`config.mk`:
```
export PLATFORM = ihp-sg13g2
export DESIGN_NAME = mem_ctrl
export DESIGN_NICKNAME = d
export VERILOG_FILES = /design/src/rtl/mem_ctrl.sv
export SDC_FILE = /design/constraint.sdc
export NUM_CORES = 1
export LEC_CHECK = 0
export BUFFER_PORTS_ARGS = -buffer_cell sg13g2_buf_2
export CORE_MARGIN = 22
export CORE_UTILIZATION = 54
export DETAILED_ROUTE_END_ITERATION = 10
export GPL_TIMING_DRIVEN = 0
export PLACE_DENSITY = 0.89
export SKIP_LAST_GASP = 1
export SYNTH_ARGS = -nofsm -noshare
export SYNTH_HDL_FRONTEND = slang
export SYNTH_SLANG_ARGS = --single-unit
```
`constraint.sdc`:
```
create_clock -name clk -period 1.75 [get_ports clk]
set_input_delay 0.4375 -clock clk [delete_from_list [all_inputs] [get_ports clk]]
set_output_delay 0.4375 -clock clk [all_outputs]
set_load 0.01 [all_outputs]
```
`src/rtl/mem_ctrl.sv`:
```
// mem_ctrl: serialises byte/half/word loads and stores onto a byte-wide RAM port, one byte per cycle.
// Latency: store n+1 cycles, load n+2 cycles from accept to LOutEn (n=1/2/4); optional MEMCTRL_IO_WAIT_EN adds +1 for dataAddr[17:16]=11.
// Backpressure: LSfree high only while idle; dataEn seen while busy is dropped, never queued.
module mem_ctrl (
    input  logic        clk,
    input  logic        rst,
    input  logic        dataEn,
    input  logic        LSRW,
    input  logic [31:0] dataAddr,
    input  logic [1:0]  LSlen,
    input  logic [31:0] Sdata,
    output logic        LOutEn,
    output logic [31:0] Ldata,
    output logic        LSfree,
    input  logic [7:0]  mem_din,
    output logic [7:0]  mem_dout,
    output logic [31:0] mem_a,
    output logic        mem_wr
);

`ifdef MEMCTRL_IO_WAIT_EN
    typedef enum logic [1:0] {IDLE, RUN, DONE, WAIT} state_t;
`else
    typedef enum logic [1:0] {IDLE, RUN, DONE} state_t;
`endif

    state_t      state;
    state_t      state_nxt;

    // latched request
    logic        rw_q;
    logic [31:0] addr_q;
    logic [31:0] sdata_q;
    logic [1:0]  last_q;     // index of the final byte (n-1)

    // byte sequencing and read-capture pipeline
    logic [2:0]  cnt;        // byte index currently on the RAM port
    logic        cap_vld;    // mem_din carries a load byte this cycle
    logic [1:0]  cap_idx;    // which Ldata byte it belongs to

    logic        accept;
    logic        active;
    logic        run_end;

    // State register; reset lands in IDLE so LSfree is up as soon as reset lifts.
    always_ff @(posedge clk or negedge rst) begin
        if (!rst) begin
            state <= IDLE;
        end else begin
            state <= state_nxt;
        end
    end

    // Next-state decode plus handshake outputs. Loads stay in RUN one cycle
    // longer than stores so the last RAM byte (one-cycle latency) is captured
    // on the same edge that enters DONE.
    always_comb begin
        state_nxt = state;
        LSfree    = 1'b0;
        LOutEn    = 1'b0;
        accept    = 1'b0;
        active    = 1'b0;
        run_end   = 1'b0;
        case (state)
            IDLE: begin
                LSfree = 1'b1;
                if (dataEn) begin
                    accept = 1'b1;
`ifdef MEMCTRL_IO_WAIT_EN
                    state_nxt = (dataAddr[17:16] == 2'b11) ? WAIT : RUN;
`else
                    state_nxt = RUN;
`endif
                end
            end
            RUN: begin
                active  = (cnt <= {1'b0, last_q});
                run_end = rw_q ? (cnt == {1'b0, last_q})
                               : (cnt == ({1'b0, last_q} + 3'd1));
                if (run_end) begin
                    state_nxt = DONE;
                end
            end
            DONE: begin
                LOutEn    = 1'b1;
                state_nxt = IDLE;
            end
`ifdef MEMCTRL_IO_WAIT_EN
            WAIT: begin
                state_nxt = RUN;
            end
`endif
            default: begin
                state_nxt = IDLE;
            end
        endcase
    end

    // RAM port: address/data only during byte cycles, everything else parked at zero.
    always_comb begin
        mem_wr   = active & rw_q;
        mem_a    = active ? (addr_q + {30'd0, cnt[1:0]}) : 32'd0;
        mem_dout = mem_wr ? sdata_q[{cnt[1:0], 3'b000} +: 8] : 8'd0;
    end

    // Request latch, byte counter and load-data assembly. Ldata is cleared on
    // accept so unused upper bytes and store results read back as zero.
    always_ff @(posedge clk or negedge rst) begin
        if (!rst) begin
            rw_q    <= 1'b0;
            addr_q  <= 32'd0;
            sdata_q <= 32'd0;
            last_q  <= 2'd0;
            cnt     <= 3'd0;
            cap_vld <= 1'b0;
            cap_idx <= 2'd0;
            Ldata   <= 32'd0;
        end else if (accept) begin
            rw_q    <= LSRW;
            addr_q  <= dataAddr;
            sdata_q <= Sdata;
            last_q  <= (LSlen == 2'b00) ? 2'd0 :
                       (LSlen == 2'b01) ? 2'd1 : 2'd3;
            cnt     <= 3'd0;
            cap_vld <= 1'b0;
            cap_idx <= 2'd0;
            Ldata   <= 32'd0;
        end else begin
            if (state == RUN) begin
                cnt <= cnt + 3'd1;
            end
            cap_vld <= active & ~rw_q;
            cap_idx <= cnt[1:0];
            if (cap_vld) begin
                Ldata[{cap_idx, 3'b000} +: 8] <= mem_din;
            end
        end
    end

endmodule

```
==> metrics.json <==
{
  "timing.slew.headroom": {"value": 0.873},
  "firstDrtPassIters": {"value": 4},
  "wl_metal2": {"value": 13100, "unit": "um"},
  "post-route-period-util": {"value": 1.20},
  "synth_warnings": {"value": 1},
  "cellPowerDensity": {"value": 817, "unit": "nW/um2"},
  "vdd_ir_drop_max": {"value": 7.22, "unit": "mV"},
  "worstPathMaxFanout": {"value": 4},
  "crit_arrival": {"value": 1660, "unit": "ps"},
  "clk_transition_reported_paths": {"value": 40, "unit": "ps"},
  "synth.distinct_cells": {"value": 28},
  "seqCellArea": {"value": 5270, "unit": "um2"},
  "final_design_area_no_fill": {"value": 12500, "unit": "um2"},
  "antenna_left": {"value": 0},
  "grt_start_max_net_pins": {"value": 17},
  "maxClockFrequency": {"value": 476, "unit": "MHz"},
  "first_global_vias": {"value": 4630},
  "rsz_0062_raised_after_global_routing": {"value": "yes"},
  "hold_ws": {"value": 270, "unit": "ps"},
  "aggregate_global_route_resource_usage": {"value": 0.0999},
  "detailedPlacementHpwl": {"value": 18200, "unit": "um"},
  "final.setup_skew": {"value": 4.45, "unit": "ps"},
  "drc_markers": {"value": 0},
  "ctsRootBufferMaster": {"value": "sg13g2_buf_4"},
  "vias_per_instance": {"value": 6.19},
  "fillCellCount": {"value": 759},
  "boundaryPins": {"value": 153},
  "min_path_type": {"value": "in2reg"},
  "nets": {"value": 838},
  "global_placement_routability_congestion": {"value": 0.569},
  "rows": {"value": 35},
  "grt_first_pass_wirelength": {"value": 34800, "unit": "um"},
  "routedWlPerCell": {"value": 31.9, "unit": "um"},
  "floorplan.die.height": {"value": 177, "unit": "um"},
  "required": {"value": 1310, "unit": "ps"},
  "cts.sink_count": {"value": 107},
  "synth_nets": {"value": 578},
  "max_fanout_violation_count": {"value": 1},
  "worst_setup_path_end_kind": {"value": "output pin"},
  "maxUsedRoutingLayer": {"value": "Metal5"},
  "finish.cell_count_without_fillers": {"value": 763},
  "initialDrtViolationCount": {"value": 269},
  "dieWidth": {"value": 177, "unit": "um"},
  "critical_path_class": {"value": "reg2out"},
  "floorplan.core_area": {"value": 17600, "unit": "um2"},
  "slew_viol_final": {"value": 0},
  "final_critical_path_setup_slack": {"value": -350, "unit": "ps"},
  "power.leakage": {"value": 418, "unit": "nW"},
  "clock_tree.htree_level_count": {"value": 4},
  "start_util": {"value": 0.545},
  "placedInstanceArea": {"value": 11200, "unit": "um2"},
  "drv_cap": {"value": 0},
  "setup.worst_path.start_class": {"value": "flop"},
  "area.growth.synth_to_final": {"value": 30.0, "unit": "%"},
  "synthDominantAreaCellType": {"value": "sg13g2_dfrbpq_1"},
  "setup_viol": {"value": 40},
  "global_route_total_overflow": {"value": 0},
  "worstMarginPinSlew": {"value": 318, "unit": "ps"},
  "io_buffer_count": {"value": 152},
  "post_route_cells_drive_above_1_share": {"value": 0.317},
  "insertedDiodeCount": {"value": 0},
  "num_tap_cells": {"value": 0},
  "finalWirelength": {"value": 24300, "unit": "um"},
  "run_status": {"value": "finished with violations"},
  "number_of_hold_violations_in_the_final_report": {"value": 0},
  "insertion_delay": {"value": 340, "unit": "ps"},
  "postSynth.topFlopCell": {"value": "sg13g2_dfrbpq_1"},
  "detailroute.wirelength.metal4": {"value": 1450, "unit": "um"},
  "dieArea": {"value": 31400, "unit": "um2"},
  "synth_area_per_cell": {"value": 19.2, "unit": "um2"},
  "vias": {"value": 4726},
  "ys_seq_area_frac": {"value": 0.547},
  "syn-instance-count": {"value": 500},
  "violations_in_the_final_reports": {"value": "max-fanout violations, negative setup slack"},
  "numPlacedInstances": {"value": 691},
  "post-synth-top-area-fraction": {"value": 0.547},
  "metal3RoutedLength": {"value": 9800, "unit": "um"},
  "period_needed": {"value": 2100, "unit": "ps"},
  "cts_tree": {"value": "done"},
  "synthesis.area": {"value": 9590, "unit": "um2"},
  "multiInputGateArea": {"value": 4130, "unit": "um2"},
  "clock_tree.buffer_depth": {"value": 2},
  "number_of_antenna_violations_at_the_first_check_in_global_routing": {"value": 0},
  "number_of_buffers_inserted_during_clock_tree_synthesis": {"value": 17},
  "ys_seq_elements": {"value": 107},
  "yosys-top-cells-area": {"value": "sg13g2_dfrbpq_1 55%, sg13g2_mux2_1 12%, sg13g2_nand2_1 6.2%"}
}
flip-flops by register name (all words and copies together) (netlist names):
register,cells
Ldata,32
addr_q,32
sdata_q,32
cnt,3
cap_idx,2
last_q,2
state,2
cap_vld,1
rw_q,1
per-stage QoR:
stage	total power (W)	util	setup slack, ps	setup TNS (ps)
3_3_place_gp	0.00805	0.623	-220	-21880
3_5_place_dp	0.00831	0.639	-473	-12270
2_1_floorplan	0.00710	-	156	0
4_1_cts	0.00992	0.689	-313	-6760
5_1_grt	0.0106	0.709	-490	-13680
6_report	0.0102	0.709	-350	-8710
routing by layer:
metal,up-vias,global-route usage
Metal3,203,0.142
Metal2,2189,0.268
Metal5,-,0
Metal1,2332,-
Metal4,2,0.00480
layout make-up:
type | instances | share of cell area
buffer | 28 | 0.0186
inverter | 10 | 0.00480
sequential | 107 | 0.423
multi-input combinational | 349 | 0.331
clock inverter | 5 | 0.00218
timing repair buffer | 247 | 0.189
clock buffer | 17 | 0.0314
logic make-up after synthesis:
family / count (synthesis) / synth area share
buffers and inverters: 44 / 0.0350
muxes: 71 / 0.151
DFF: 107 / 0.547
xor gates and xnor gates: 27 / 0.0409
AOI/OAI and AO/OA: 59 / 0.0571
and+or+nand+nor: 192 / 0.169
cells in the final DEF, fill, tap and decap left out, types with 2 or more instances in the layout:
master	instances
sg13g2_buf_2	164
sg13g2_buf_1	93
sg13g2_dfrbpq_1	91
sg13g2_nand2_1	77
sg13g2_mux2_1	63
sg13g2_a21oi_1	35
sg13g2_nor2_1	28
sg13g2_buf_8	27
sg13g2_xor2_1	18
sg13g2_o21ai_1	16
sg13g2_dfrbpq_2	16
sg13g2_nand3_1	15
sg13g2_inv_1	14
sg13g2_nand4_1	14
sg13g2_nor2b_1	11
sg13g2_xnor2_1	9
sg13g2_mux4_1	8
sg13g2_and2_1	7
sg13g2_nor2_2	6
sg13g2_buf_4	6
sg13g2_or3_1	6
sg13g2_nor2b_2	5
sg13g2_nand2_2	5
sg13g2_a22oi_1	4
sg13g2_nor3_2	3
sg13g2_nor4_2	3
sg13g2_a21oi_2	3
sg13g2_nand2b_1	2
sg13g2_and4_1	2
sg13g2_and3_1	2
sg13g2_nor3_1	2
sg13g2_or2_1	2
sg13g2_buf_16	2
timing repair:
action,4_1_cts,5_1_grt
gates resized for setup,57,35
setup endpoints to repair,49,53
hold buffers,0,0
setup buffers,26,34
pin swaps,33,38
worst max-delay path, cell delays in order (launching register included):
cell             delay (ps)
sg13g2_dfrbpq_2         200
sg13g2_nand4_1          120
sg13g2_buf_2            110
sg13g2_buf_1             80
sg13g2_buf_8             80
sg13g2_buf_16            70
sg13g2_nor4_2           180
sg13g2_nand3_1          150
sg13g2_xor2_1           130
sg13g2_nor2_1            90
sg13g2_buf_2            100
cells in the mapped netlist, drive strengths merged (9+ instances only):
cell type,number
inv,10
nand2,82
xor2,18
nor2b,16
nand4,14
buf,34
xnor2,9
mux2,63
nor2,34
nand3,15
a21oi,38
o21ai,16
dfrbpq,107
final timing paths:
check	slack [ps]	cells after the start	end	start
setup / recovery	-350	10	mem_a[12]	addr_q[8]$_DFFE_PN0P_
hold / removal	270	3	addr_q[2]$_DFFE_PN0P_	dataAddr[2]
setup reg to reg	160	8	addr_q[26]$_DFFE_PN0P_	state[0]$_DFFE_PN0P_
hold reg to reg	300	2	Ldata[8]$_DFFE_PN0P_	Ldata[8]$_DFFE_PN0P_
max in group asynchronous	580	5	sdata_q[29]$_DFFE_PN0P_	rst
min in group asynchronous	460	2	addr_q[25]$_DFFE_PN0P_	rst
power breakdown:
group / total [W] / internal [W] / switching [W]
Clock: 0.00129 / 0.000699 / 0.000595
Sequential: 0.00529 / 0.00476 / 0.000531
Combinational: 0.00360 / 0.00196 / 0.00165
Total: 0.0102 / 0.00742 / 0.00277
Note: power is estimated with default switching activity, not from simulation.
